File: src/rtl/compress_exp_detect.sv
// Per-packet block-exponent detector: ORs one's-complement magnitudes over a packet and
// reports the largest safe left shift 3 cycles after eop. Optional macro COMPRESS_EXP_GUARD_EN.
module compress_exp_detect #(
  parameter int unsigned IW        = 40,
  parameter int unsigned PKT_LEN   = 1584,
  parameter int unsigned MAX_SHIFT = 24
) (
  input  logic          clk,
  input  logic          rst,
  input  logic          i_sop,
  input  logic          i_eop,
  input  logic          i_vld,
  input  logic [IW-1:0] i_din_re,
  input  logic [IW-1:0] i_din_im,
  output logic [5:0]    o_shift_num,
  output logic          o_shift_vld,
  output logic          o_len_err
);

  localparam int unsigned MW  = IW - 1;
  localparam int unsigned CW  = $clog2(PKT_LEN + 1) + 1;
  localparam int unsigned LZW = 6;

  typedef enum logic {IDLE, ACC} state_t;

  state_t          state_q, state_d;
  logic [MW-1:0]   m_re_c, m_im_c, m_c;
  logic [MW-1:0]   acc_q, acc_d;
  logic [CW-1:0]   cnt_q, cnt_d;
  logic            launch_c;

  logic            s1_vld_q;
  logic [MW-1:0]   s1_acc_q;
  logic [CW-1:0]   s1_cnt_q;
  logic [LZW-1:0]  lz_c;
  logic            s2_vld_q;
  logic [LZW-1:0]  s2_lz_q;
  logic            s2_err_q;
  logic [LZW-1:0]  adj_c, shift_c;
  logic [5:0]      shift_num_q;
  logic            shift_vld_q, len_err_q;

  // Sign bit is dropped: the one's-complement magnitude never sets it.
  assign m_re_c = i_din_re[MW-1:0] ^ {MW{i_din_re[IW-1]}};
  assign m_im_c = i_din_im[MW-1:0] ^ {MW{i_din_im[IW-1]}};
  assign m_c    = m_re_c | m_im_c;

  always_ff @(posedge clk) begin
    if (rst) state_q <= IDLE;
    else     state_q <= state_d;
  end

  always_comb begin
    state_d = state_q;
    case (state_q)
      IDLE:    if (i_vld && i_sop && !i_eop) state_d = ACC;
      ACC:     if (i_vld && i_eop)           state_d = IDLE;
      default: state_d = IDLE;
    endcase
  end

  // Accumulator update; an sop always restarts, discarding any partial packet.
  always_comb begin
    acc_d    = acc_q;
    cnt_d    = cnt_q;
    launch_c = 1'b0;
    if (i_vld) begin
      if (i_sop) begin
        acc_d    = m_c;
        cnt_d    = CW'(1);
        launch_c = i_eop;
      end else if (state_q == ACC) begin
        acc_d    = acc_q | m_c;
        cnt_d    = (cnt_q == '1) ? cnt_q : cnt_q + CW'(1);
        launch_c = i_eop;
      end
    end
  end

  always_comb begin
    lz_c = LZW'(MW);
    for (int unsigned i = 0; i < MW; i++) begin
      if (s1_acc_q[i]) lz_c = LZW'(MW - 1 - i);
    end
  end

  always_comb begin
`ifdef COMPRESS_EXP_GUARD_EN
    adj_c = (s2_lz_q == '0) ? '0 : s2_lz_q - LZW'(1);
`else
    adj_c = s2_lz_q;
`endif
    shift_c = (adj_c > LZW'(MAX_SHIFT)) ? LZW'(MAX_SHIFT) : adj_c;
  end

  // Finalize pipeline runs independently of accumulation; reset cancels it.
  always_ff @(posedge clk) begin
    if (rst) begin
      acc_q       <= '0;
      cnt_q       <= '0;
      s1_vld_q    <= 1'b0;
      s1_acc_q    <= '0;
      s1_cnt_q    <= '0;
      s2_vld_q    <= 1'b0;
      s2_lz_q     <= '0;
      s2_err_q    <= 1'b0;
      shift_num_q <= '0;
      shift_vld_q <= 1'b0;
      len_err_q   <= 1'b0;
    end else begin
      acc_q    <= acc_d;
      cnt_q    <= cnt_d;
      s1_vld_q <= launch_c;
      if (launch_c) begin
        s1_acc_q <= acc_d;
        s1_cnt_q <= cnt_d;
      end
      s2_vld_q <= s1_vld_q;
      if (s1_vld_q) begin
        s2_lz_q  <= lz_c;
        s2_err_q <= (s1_cnt_q != CW'(PKT_LEN));
      end
      shift_vld_q <= s2_vld_q;
      len_err_q   <= s2_vld_q & s2_err_q;
      if (s2_vld_q) shift_num_q <= 6'(shift_c);
    end
  end

  assign o_shift_num = shift_num_q;
  assign o_shift_vld = shift_vld_q;
  assign o_len_err   = len_err_q;

endmodule

File: config.mk
export PLATFORM = ihp-sg13g2
export DESIGN_NAME = compress_exp_detect
export DESIGN_NICKNAME = d
export VERILOG_FILES = /design/src/rtl/compress_exp_detect.sv
export SDC_FILE = /design/constraint.sdc
export NUM_CORES = 1
export LEC_CHECK = 0
export ABC_AREA = 1
export BUFFER_PORTS_ARGS = -buffer_cell sg13g2_buf_2
export CAP_MARGIN = 20
export CORE_MARGIN = 20
export CORE_UTILIZATION = 24
export DETAILED_ROUTE_END_ITERATION = 8
export REMOVE_ABC_BUFFERS = 1
export SLEW_MARGIN = 25
export SYNTH_ARGS = -nofsm -noshare
export SYNTH_HDL_FRONTEND = slang
export SYNTH_SLANG_ARGS = --single-unit
File: constraint.sdc
create_clock -name clk -period 2.45 [get_ports clk]
set_input_delay 0.245 -clock clk [delete_from_list [all_inputs] [get_ports clk]]
set_output_delay 0.245 -clock clk [all_outputs]
set_load 0.01 [all_outputs]
-- Word level (Yosys, flattened, before mapping)
Cells that the tools add are included.
- word-level logic and storage cells: 79
- flip-flop bits (word level): 120
- add/subtract/negate cells: 1
- equality and inequality tests: 2
- magnitude comparators: 1
- bitwise logic cells: 6
- muxes and demuxes: 53
- reductions and logical operators: 4
- operators by type and width (kind ; number):
    6-bit two-way mux ; 39
    39-bit two-way mux ; 3
    39-bit bitwise OR ; 2
    39-bit XOR ; 2
    12-bit two-way mux ; 4
    12-bit by 1-bit adder with 12-bit output, second input constant ; 1
    12-bit equality test, second input constant ; 1
    12-bit by 11-bit != test with 1-bit output, second input constant ; 1
    6-bit by 5-bit > comparator with 1-bit output, second input constant ; 1
    1-bit two-way mux ; 6
    1-bit logical AND ; 3
    1-bit one-hot mux with 2 select lines ; 1
    1-bit bitwise AND ; 1
    1-bit logical NOT ; 1
    1-bit NOT ; 1

-- Longest topological paths before layout
Gate-level depths: netlist (run 1).
- depth after elaboration: 39
- depth in mapped cells: 40

-- Worst setup path after synthesis (run 1)
No wires, ideal clock.
- path kind: register to register
- start: reg s1_acc_q[1]
- end: reg s2_lz_q[0], in the netlist adj_c[0]
- data required time: 2.326 ns
- period minus slack after synthesis: 1.749 ns
- arrival: 1.624 ns
- library setup time: 0.124 ns
- cell stages (with the launch flop): 41
- slack: 0.701 ns
- cells stage by stage: dfrbpq_1 inv_4 nand2_2 nand2_2 nand2_2 nand2_2 nand2_2 nand2_2 nand2_2 nand2_2 nand2_2 nand2_2 nand2_2 nand2_2 nand2_2 nand2_2 nand2_2 nand2_2 [5 not listed] nand2_2 nand2_2 nand2_2 nand2_2 nand2_2 nand2_2 nand2_2 nand2_2 nand2_2 nand2_2 nand2_2 nand2_2 nand2_2 nand2_2 nand2_2 nand2_2 nand2_2 a21oi_2
- cells in the longest elaborated chain, start to end: 38
- RTL lines (element ; line ; source):
    start, declared ; 33 ; logic [MW-1:0] s1_acc_q;
    start signal, assigned ; 102 ; s1_acc_q <= '0;
    start signal, assigned ; 115 ; s1_acc_q <= acc_d;
    6-bit two-way mux (38 in series) ; 83 ; if (s1_acc_q[i]) lz_c = LZW'(MW - 1 - i);
    end signal, assigned ; 120 ; s2_lz_q <= lz_c;
    end, declared ; 37 ; logic [LZW-1:0] s2_lz_q;
Every way passes these cells.
A chain may end at the register's enable or synchronous reset.

-- Worst setup path in the final report (run 1)
Same ends and word-level chain as after synthesis.

==> run summary, run 1 <==
Final Max Slew Viols: 0
Pre-antenna DRT Iters: 4
Mapped cell area: 11400 um2
# hold bufs at CTS: 0
Die width: 258 um
Synth cell types: 31
Max IR drop VDD: 7.93 mV
Max incr delay on CP: 0.21 ns
Setup TNS: 0 ns
Hold Path Sink: o_shift_num[0]
Total GRT Usage: 4.76%
Least-Margin Pin Slew: 0.312 ns
Worst slack at placement: 0.595 ns
Metal2 Routed Length: 12.9 mm
Buf/Inv on CP: 1
Core area: 47000 um2
Max-cap violations: 0
Status: finished with violations
Vias: 5163
Cells after synthesis: 718
Iter 0 DRT Violations: 164
Root Buffer: buf_8
#FFs+latches synth: 119
Failing checks: fanout limit
Setup Buffers After CTS: 0
Clock Latency Late Sink: 0.37 ns
Mux share of post-synthesis cell area: 0%
Metal4 Routed Length: 248 um
Worst hold path depth: 2
Layout Nets: 1087
Crit path arrival time: 2.11 ns
R2R Setup Slk: 0.58 ns
Worst Setup End Kind: register
Yosys top cell by area: dfrbpq_1
Synth area leaders: dfrbpq_1 (51%), xnor2_1 (10%), o21ai_1 (5.2%)
Fin crit share: 76.1%
Synthesized-area fraction occupied by and/or/nand/nor cells: 16.8%
Final Hold Viols: 0
Site row count: 57
RSZ-0062 raised after global routing: false
Power density over the cells: 403 nW/um2
Crit-path max FO: 3
Length of routed Metal3 wiring: 9.86 mm
Filler cells: 3127
Critical path's slowest cell: dfrbpq_1
Post-synthesis xor/xnor area fraction: 10.3%
Main combinational cell family by area after synthesis: simple AND/OR/NAND/NOR gates
N_diodes: 0
GPL Wtd Cong: 0.499
Routed Antenna Nets: 0
Leakage: 2.08 uW
CTS tree: done
Clk sinks: 119
Tmin final: 1.87 ns
Area grow syn2layout: 29.9%
Share of layout cells above drive strength 1: 20.4%
CTS Buffer Depth: 3
Port buffer count: 91
R2r endpoint: adj_c[0]
Routed WL: 23.0 mm
Worst-path clk slew: 0.02 ns
Family with the most delay on the worst path: simple AND/OR/NAND/NOR gates
Crit path top cell by count: nand2_2
IO Pins: 93
Top_reg_cell synth: dfrbpq_1
Tap cell count: 0
Die Area: 66700 um2
Avg WL per Cell: 22.8 um
Origin of the critical flop-to-flop path: s1_acc_q[1]
Grt ovf: 0
Vias per cell: 5.12
Hold Crit Class: input port to register
Dpl hpwl: 18.5 mm
Startpoint types: register
Post_cts resized: 0
Antenna violations before repair: 0
Commonest cells after routing, fill and taps aside: dfrbpq_1 (119), tiehi (119), buf_2 (96)
Pins over their fanout limit: 1
First-pass GRT wire length: 36.1 mm
Setup violations, final: 0
Vias in the first global route: 5531
Synth warnings: 1
Crit Path Class: register to register
Worst setup slack after layout: 0.585 ns
Sequential area share after synthesis: 51.0%
Slew HR: 87.6%
Register-to-Register Path Depth: 40
TritonCTS Buffers: 49
Die Span Y: 258 um
Depth of the CTS H-tree: 5
Fmax achieved: 0.536 GHz
Hold_sp: rst
Starting Density: 24.3%
Clock Skew: 0.00583 ns
Worst EP required: 2.70 ns
Pin count of the biggest net entering global routing: 17
Area share of the largest cell type after synthesis: 51.0%
Compound-cell area share of the yosys netlist: 15.4%
DRC viols: 0
Mean area per synthesized cell: 15.9 um2
==> cells by family (layout without fill, tap and decap cells) <==
family / Yosys count / after routing
xor gates and xnor gates: 81 / 81
DFF: 119 / 119
buffers and inverters: 108 / 281
other: 2 / 120
AOI/OAI and AO/OA: 182 / 182
and+or+nand+nor: 226 / 226
==> synthesized netlist by cell type, types with 9 or more instances <==
cell type  number
nor2_1         72
nand3_1        22
inv_2           9
nand2_2        38
inv_4           9
a21oi_1        64
xnor2_1        80
inv_1          44
dfrbpq_1      119
nand2_1        63
o21ai_1        66
buf_1          46
a22oi_1        48
==> where the power goes <==
part           total, uW  internal, uW  switching (uW)
Clock               2710          1940             766
Combinational        471           193             278
Sequential          2800          2760            34.2
==> per-stage QoR <==
stage                     util [%]  power, uW  hold WS, ns  std cells  cell area, um2
final                         31.6       5980       0.0384       1009           14900
after global routing          31.6       6190       0.0209       1009           14900
after CTS                     31.6       6010       0.0328       1009           14900
after detailed placement      28.3       3290        0.281        951           13300
after global placement        28.3       3280        0.277        949           13300
after floorplan                  -       3100        0.256        790           12000
==> layout make-up <==
| class | instances | area (um2) | share of cell area [%] |
|---|---|---|---|
| tie cells | 120 | 871 | 5.86 |
| multi-input cells | 489 | 4850 | 32.7 |
| inverters | 62 | 403 | 2.71 |
| clock inverters | 9 | 49.0 | 0.330 |
| repair buffers | 161 | 1340 | 9.04 |
| flip-flops and latches | 119 | 5830 | 39.3 |
| clock buffers | 49 | 1500 | 10.1 |
==> flip-flops by register name (all words and copies together) (netlist names) <==
register     flops
s1_cnt_q        12
acc_q           39
s1_vld_q         1
adj_c            6
s2_err_q         1
s2_vld_q         1
o_len_err        1
s1_acc_q        39
cnt_q           12
state_q          1
o_shift_num      5
o_shift_vld      1
==> how the worst max path moves through the flow <==
stage,from,end,slack [ns],cells after the start
6_report,s1_acc_q[1],adj_c[0],0.58,40
3_5_place_dp,s1_acc_q[1],adj_c[0],0.59,40
5_1_grt,s1_acc_q[1],adj_c[0],0.46,40
4_1_cts,s1_acc_q[1],adj_c[0],0.59,40
3_3_place_gp,s1_acc_q[1],adj_c[0],0.61,40
2_1_floorplan,i_sop,s1_acc_q[0],0.15,6
==> per-layer routing <==
metal | vias to the layer above | track usage [%] | part of all wire [%]
Metal1 | 2929 | - | -
Metal4 | 0 | 0 | 1.1
Metal2 | 2198 | 11.9 | 56
Metal3 | 36 | 7.63 | 43
Metal5 | - | 0 | 0
Note: power is estimated with default switching activity, not from simulation.
==> run 2: changes to the inputs <==
- clock period: 2.45 -> 1.76 ns (I/O delays scaled with it)
==> run 2 against run 1 <==
The run ends with fanout limit, setup timing unresolved. Global-route usage down 0.072 points. Clock-buffer cell count unchanged. Register-to-register slack got worse by 0.64 ns. Fmax grew 2.9%. Non-clock buffer count up 9. Final cell count increased by 0.89%. Flip-flop and latch count did not move. Critical path type unchanged. Critical endpoint unchanged. Largest cell class unchanged. Highest routed layer unchanged.
==> run summary, run 2 (synthesis gave the netlist of run 1 again) <==
Status: finished with violations (unchanged)
Failing checks: fanout limit, setup timing (was fanout limit)
Net Sw Frac: 18.0% (about the same)
Worst Setup End Kind: register (unchanged)
Hold_sp: rst (unchanged)
Setup violations, final: 1 (was 0)
Slew HR: 89.8% (was 87.6%)
Port buffer count: 91 (unchanged)
R2r endpoint: adj_c[0] (unchanged)
Gr busiest metal: Metal2 (unchanged)
Critical path's slowest cell: dfrbpq_2 (was dfrbpq_1)
Starting Density: 24.3% (unchanged)
NetSw: 1500 uW (was 1080 uW)
Pre-antenna DRT Iters: 4 (unchanged)
Worst EP required: 2.00 ns (was 2.70 ns)
Die Span Y: 258 um (unchanged)
Origin of the critical flop-to-flop path: s1_acc_q[1] (unchanged)
Tmin final: 1.81 ns (was 1.87 ns)
Commonest cells after routing, fill and taps aside: tiehi (119), dfrbpq_1 (117), buf_2 (96) (was dfrbpq_1 (119), tiehi (119), buf_2 (96))
Die width: 258 um (unchanged)
Max-cap violations: 0 (unchanged)
CTS Buffer Depth: 3 (unchanged)
Depth of the CTS H-tree: 5 (unchanged)
Die Area: 66700 um2 (unchanged)
Area grow syn2layout: 31.1% (was 29.9%)
Vias per cell: 5.03 (was 5.12)
RSZ-0062 raised after global routing: true (was false)
Final Hold Viols: 0 (unchanged)
R2R Setup Slk: -0.05 ns (was 0.58 ns)
Tap cell count: 0 (unchanged)
Power density over the cells: 556 nW/um2 (was 403 nW/um2)
Seq pwr share: 46.7% (was 46.8%)
Crit Path Class: register to register (unchanged)
Metal4 Track Usage GR: 0% (unchanged)
Hold Path Sink: o_shift_num[1] (was o_shift_num[0])
Routed WL: 23.0 mm (about the same)
Grt ovf: 0 (unchanged)
Final Max Slew Viols: 0 (unchanged)
Crit path arrival time: 2.06 ns (was 2.11 ns)
Clk sinks: 119 (unchanged)
Startpoint types: register (unchanged)
Regs by FF count: acc_q (39), s1_acc_q (39) (unchanged)
Clock Skew: 0.00579 ns (was 0.00583 ns)
Site row count: 57 (unchanged)
Fmax achieved: 0.552 GHz (was 0.536 GHz)
Layout Nets: 1096 (was 1087)
GRT Metal2 Usage: 11.5% (was 11.9%)
Most common cell after layout, fill and taps aside: tiehi
Max incr delay on CP: 0.19 ns (was 0.21 ns)
Hold Crit Class: input port to register (unchanged)
TritonCTS Buffers: 49 (unchanged)
Family with the most delay on the worst path: simple AND/OR/NAND/NOR gates (unchanged)
Fin crit share: 103% (was 76.1%)
Pin count of the biggest net entering global routing: 17 (unchanged)
Area of placed instances: 13400 um2 (was 13300 um2)
Setup TNS: -0.0531 ns (was 0 ns)
Fin util: 31.9% (was 31.6%)
Dpl hpwl: 18.2 mm (was 18.5 mm)
Worst-path clk slew: 0.03 ns (was 0.02 ns)
Iter 0 DRT Violations: 135 (was 164)
CTS tree: done (unchanged)
Share of layout cells above drive strength 1: 21.0% (was 20.4%)
Avg WL per Cell: 22.6 um (was 22.8 um)
Internal power: 6830 uW (was 4900 uW)
Vias in the first global route: 5557 (was 5531)
DRC viols: 0 (unchanged)
Worst slack at placement: -0.0639 ns (was 0.595 ns)
Clock Latency Late Sink: 0.36 ns (was 0.37 ns)
Root Buffer: buf_8 (unchanged)
Pins over their fanout limit: 1 (unchanged)
Core area: 47000 um2 (unchanged)
Least-Margin Pin Slew: 0.255 ns (was 0.312 ns)
First-pass GRT wire length: 35.8 mm (was 36.1 mm)
Clock power share: 45.3% (about the same)
Worst setup slack after layout: -0.0531 ns (was 0.585 ns)
Register-to-Register Path Depth: 40 (unchanged)
Crit-path max FO: 2 (was 3)
Final hold slack: 0.00843 ns (was 0.0384 ns)
Antenna violations before repair: 0 (unchanged)
GPL Wtd Cong: 0.500 (was 0.499)
Combinational power share: 8.0% (was 7.9%)
Vias: 5117 (was 5163)
Finished Cell Area: 15000 um2 (was 14900 um2)
Leakage: 2.07 uW (was 2.08 uW)
Crit path top cell by count: nand2_2 (unchanged)
Routed Antenna Nets: 0 (unchanged)
GR Layer Usage Metal3: 7.67% (was 7.63%)
Max IR drop VDD: 7.34 mV (was 7.93 mV)
N_diodes: 0 (unchanged)
Worst hold path depth: 2 (unchanged)
Buf/Inv on CP: 1 (unchanged)
Total GRT Usage: 4.69% (was 4.76%)
IO Pins: 93 (unchanged)
run 2: stage by stage:
stage	power [uW]	instances
after floorplan	4320	790
after global routing	8630	1018
after global placement	4570	956
after CTS	8380	1015
final	8330	1018
after detailed placement	4580	956
run 2: how the worst max path moves through the flow:
| stage | start | to | depth (start not counted) |
|---|---|---|---|
| global placement | s1_acc_q[1] | adj_c[0] | 40 |
| finish | s1_acc_q[1] | adj_c[0] | 40 |
| detailed placement | s1_acc_q[1] | adj_c[0] | 40 |
| global route | s1_acc_q[1] | adj_c[0] | 40 |
| CTS | s1_acc_q[1] | adj_c[0] | 40 |
| floorplan | state_q | s1_acc_q[0] | 6 |
run 2: final cells by class:
type,count,area (um2)
fillers,3158,32000
repair buffers,170,1460
clock inverters,9,49.0
inverters,62,403
clock buffers,49,1500
multi-input cells,489,4860
tie cells,120,871
flip-flops and latches,119,5830
run 2: power groups by stage:
stage / logic (uW) / clock network, uW / registers [uW]
detailed placement: 666 / 0 / 3920
finish: 663 / 3780 / 3890
CTS: 671 / 3810 / 3890
global placement: 658 / 0 / 3910
floorplan: 416 / 0 / 3910
global route: 763 / 3970 / 3900
run 2: metal layers:
layer	vias to the layer above	wire length, um
Metal5	-	0
Metal4	0	106
Metal3	34	9930
Metal2	2138	13000
Metal1	2945	-
run 2: worst register-to-register path, delay by kind of cell (launching register included):
kind / cells / stage delay (ns)
simple gates: 38 / 1.33
buf+inv: 1 / 0.03
compound gates: 1 / 0.05
flops: 1 / 0.19
run 2: repair_timing:
action,in CTS,in global routing
gates resized for setup,1,7
endpoints found under the setup margin,1,5
setup buffers,0,3
hold buffers,1,0
cloned,0,0
endpoints found under the hold margin,1,0
pin swaps,0,3
==> run 3: changes to the inputs <==
- CTS_BUF_LIST: default -> sg13g2_buf_8
==> run 3 against run 2 <==
Critical path depth is the same. Global-route usage is essentially flat. Register-to-register slack is essentially flat. Flip-flop and latch count is the same. Critical endpoint unchanged. Power shrank 9.3%. The flow still finishes with violations (fanout limit, setup timing). Sequential share of layout area grew 0.99 points. Via count shrank 0.59%. Sequential power is essentially flat. Combinational power is essentially flat. Worst hold slack gained 0.049 ns. Non-clock buffer count shrank 2. Die area is the same. Largest cell class unchanged.
==> run summary, run 3 (synthesis gave the netlist of run 1 again) <==
Pins over their fanout limit: 1 (unchanged)
Max-cap violations: 0 (unchanged)
Worst hold path depth: 2 (unchanged)
Root Buffer: buf_8 (unchanged)
Starting Density: 24.3% (unchanged)
Max IR drop VDD: 7.79 mV (was 7.34 mV)
N_diodes: 0 (unchanged)
Crit path top cell by count: nand2_2 (unchanged)
Total GRT Usage: 4.66% (was 4.69%)
Tmin final: 1.81 ns (about the same)
Pin count of the biggest net entering global routing: 17 (unchanged)
Crit-path max FO: 2 (unchanged)
Die width: 258 um (unchanged)
Site row count: 57 (unchanged)
Hold_sp: i_eop (was rst)
Origin of the critical flop-to-flop path: s1_acc_q[1] (unchanged)
Clock Skew: 0.00699 ns (was 0.00579 ns)
Hold Crit Class: input port to register (unchanged)
Layout Nets: 1094 (was 1096)
Final Max Slew Viols: 0 (unchanged)
Crit path arrival time: 1.99 ns (was 2.06 ns)
Vias: 5087 (was 5117)
Hold Path Sink: state_q (was o_shift_num[1])
CTS tree: done (unchanged)
Vias per cell: 5.01 (was 5.03)
DRC viols: 0 (unchanged)
Commonest cells after routing, fill and taps aside: tiehi (119), dfrbpq_1 (117), buf_2 (96) (unchanged)
GPL Wtd Cong: 0.500 (unchanged)
Failing checks: fanout limit, setup timing (unchanged)
RSZ-0062 raised after global routing: true (unchanged)
Least-Margin Pin Slew: 0.259 ns (was 0.255 ns)
Storage element area: 5830 um2 (unchanged)
Worst setup slack after layout: -0.0507 ns (was -0.0531 ns)
Vias in the first global route: 5582 (was 5557)
IO Pins: 93 (unchanged)
Avg WL per Cell: 22.6 um (about the same)
Total placed cells including tap cells: 956 (unchanged)
Depth of the CTS H-tree: 5 (unchanged)
Max incr delay on CP: 0.19 ns (about the same)
Power density over the cells: 517 nW/um2 (was 556 nW/um2)
Routed Antenna Nets: 0 (unchanged)
Status: finished with violations (unchanged)
Clk sinks: 119 (unchanged)
Core area: 47000 um2 (unchanged)
Dpl hpwl: 18.2 mm (unchanged)
CTS Buffer Depth: 3 (unchanged)
Iter 0 DRT Violations: 117 (was 135)
Share of layout cells above drive strength 1: 21.1% (was 21.0%)
# hold bufs at CTS: 0 (was 1)
Critical path's slowest cell: dfrbpq_2 (unchanged)
Clock Latency Late Sink: 0.30 ns (was 0.36 ns)
Pre-antenna DRT Iters: 4 (unchanged)
Tap cell count: 0 (unchanged)
Leakage: 2.08 uW (was 2.07 uW)
Die Area: 66700 um2 (unchanged)
Worst Setup End Kind: register (unchanged)
R2R Setup Slk: -0.05 ns (about the same)
R2r endpoint: adj_c[0] (unchanged)
Total power: 7560 uW (was 8330 uW)
Port buffer count: 91 (unchanged)
Fin crit share: 103% (about the same)
Buf/Inv on CP: 1 (unchanged)
Antenna violations before repair: 0 (unchanged)
Area grow syn2layout: 27.9% (was 31.1%)
Worst-path clk slew: 0.03 ns (about the same)
Startpoint types: register (unchanged)
Family with the most delay on the worst path: simple AND/OR/NAND/NOR gates (unchanged)
TritonCTS Buffers: 49 (unchanged)
Die Span Y: 258 um (unchanged)
Non-Filler Instances: 1016 (was 1018)
Fmax achieved: 0.552 GHz (about the same)
Grt ovf: 0 (unchanged)
Final Hold Viols: 0 (unchanged)
Filler cells: 3190 (was 3158)
Crit Path Class: register to register (unchanged)
Regs by FF count: acc_q (39), s1_acc_q (39) (unchanged)
Routed WL: 22.9 mm (was 23.0 mm)
Most common cell after layout, fill and taps aside: tiehi (unchanged)
Slew HR: 89.7% (was 89.8%)
Register-to-Register Path Depth: 40 (unchanged)
Worst EP required: 1.94 ns (was 2.00 ns)
Setup violations, final: 1 (unchanged)
First-pass GRT wire length: 35.7 mm (was 35.8 mm)
Multi-input logic area: 4860 um2 (unchanged)
## run 3: cell type report
class / count / share of cell area (%)
Multi-Input combinational cell: 489 / 33.3
Sequential cell: 119 / 39.9
Clock buffer: 49 / 7.91
Clock inverter: 9 / 0.335
Timing Repair Buffer: 168 / 9.86
Tie cell: 120 / 5.96
Inverter: 62 / 2.76
## run 3: per-stage QoR
step,setup slack (ns),instance area [um2],hold slack (ns),setup TNS [ns],util (%)
final,-0.0507,14600,0.0572,-0.0507,31.1
after global routing,-0.213,14600,0.0454,-0.368,31.1
after CTS,-0.0675,14600,0.0559,-0.0675,31.0
after detailed placement,-0.0639,13400,0.284,-0.0639,28.5
after global placement,-0.0590,13400,0.278,-0.0590,28.5
after floorplan,-0.472,12000,0.226,-24.00,-
## run 3: power breakdown
| group | total (uW) | internal, uW | switching (uW) |
|---|---|---|---|
| Combinational | 661 | 277 | 384 |
| Sequential | 3890 | 3850 | 46.0 |
| Clock | 3010 | 2050 | 959 |
## run 3: repair_timing
item,in CTS,in global routing
setup endpoints to repair,1,5
resized for setup,1,7
cloned,0,0
setup buffers,0,2
pin swaps,0,3
## run 3: routing by layer
metal,share of wire (%),wire (um),track usage [%]
Metal3,43,9940,7.67
Metal5,0,0,0
Metal2,56,12900,11.3
Metal4,0.27,63,0
## run 3: how the worst max path moves through the flow
stage,startpoint,end,slack [ns],depth (start not counted)
4_1_cts,s1_acc_q[1],adj_c[0],-0.07,40
3_5_place_dp,s1_acc_q[1],adj_c[0],-0.06,40
2_1_floorplan,state_q,s1_acc_q[0],-0.47,6
3_3_place_gp,s1_acc_q[1],adj_c[0],-0.06,40
5_1_grt,s1_acc_q[1],adj_c[0],-0.21,40
6_report,s1_acc_q[1],adj_c[0],-0.05,40
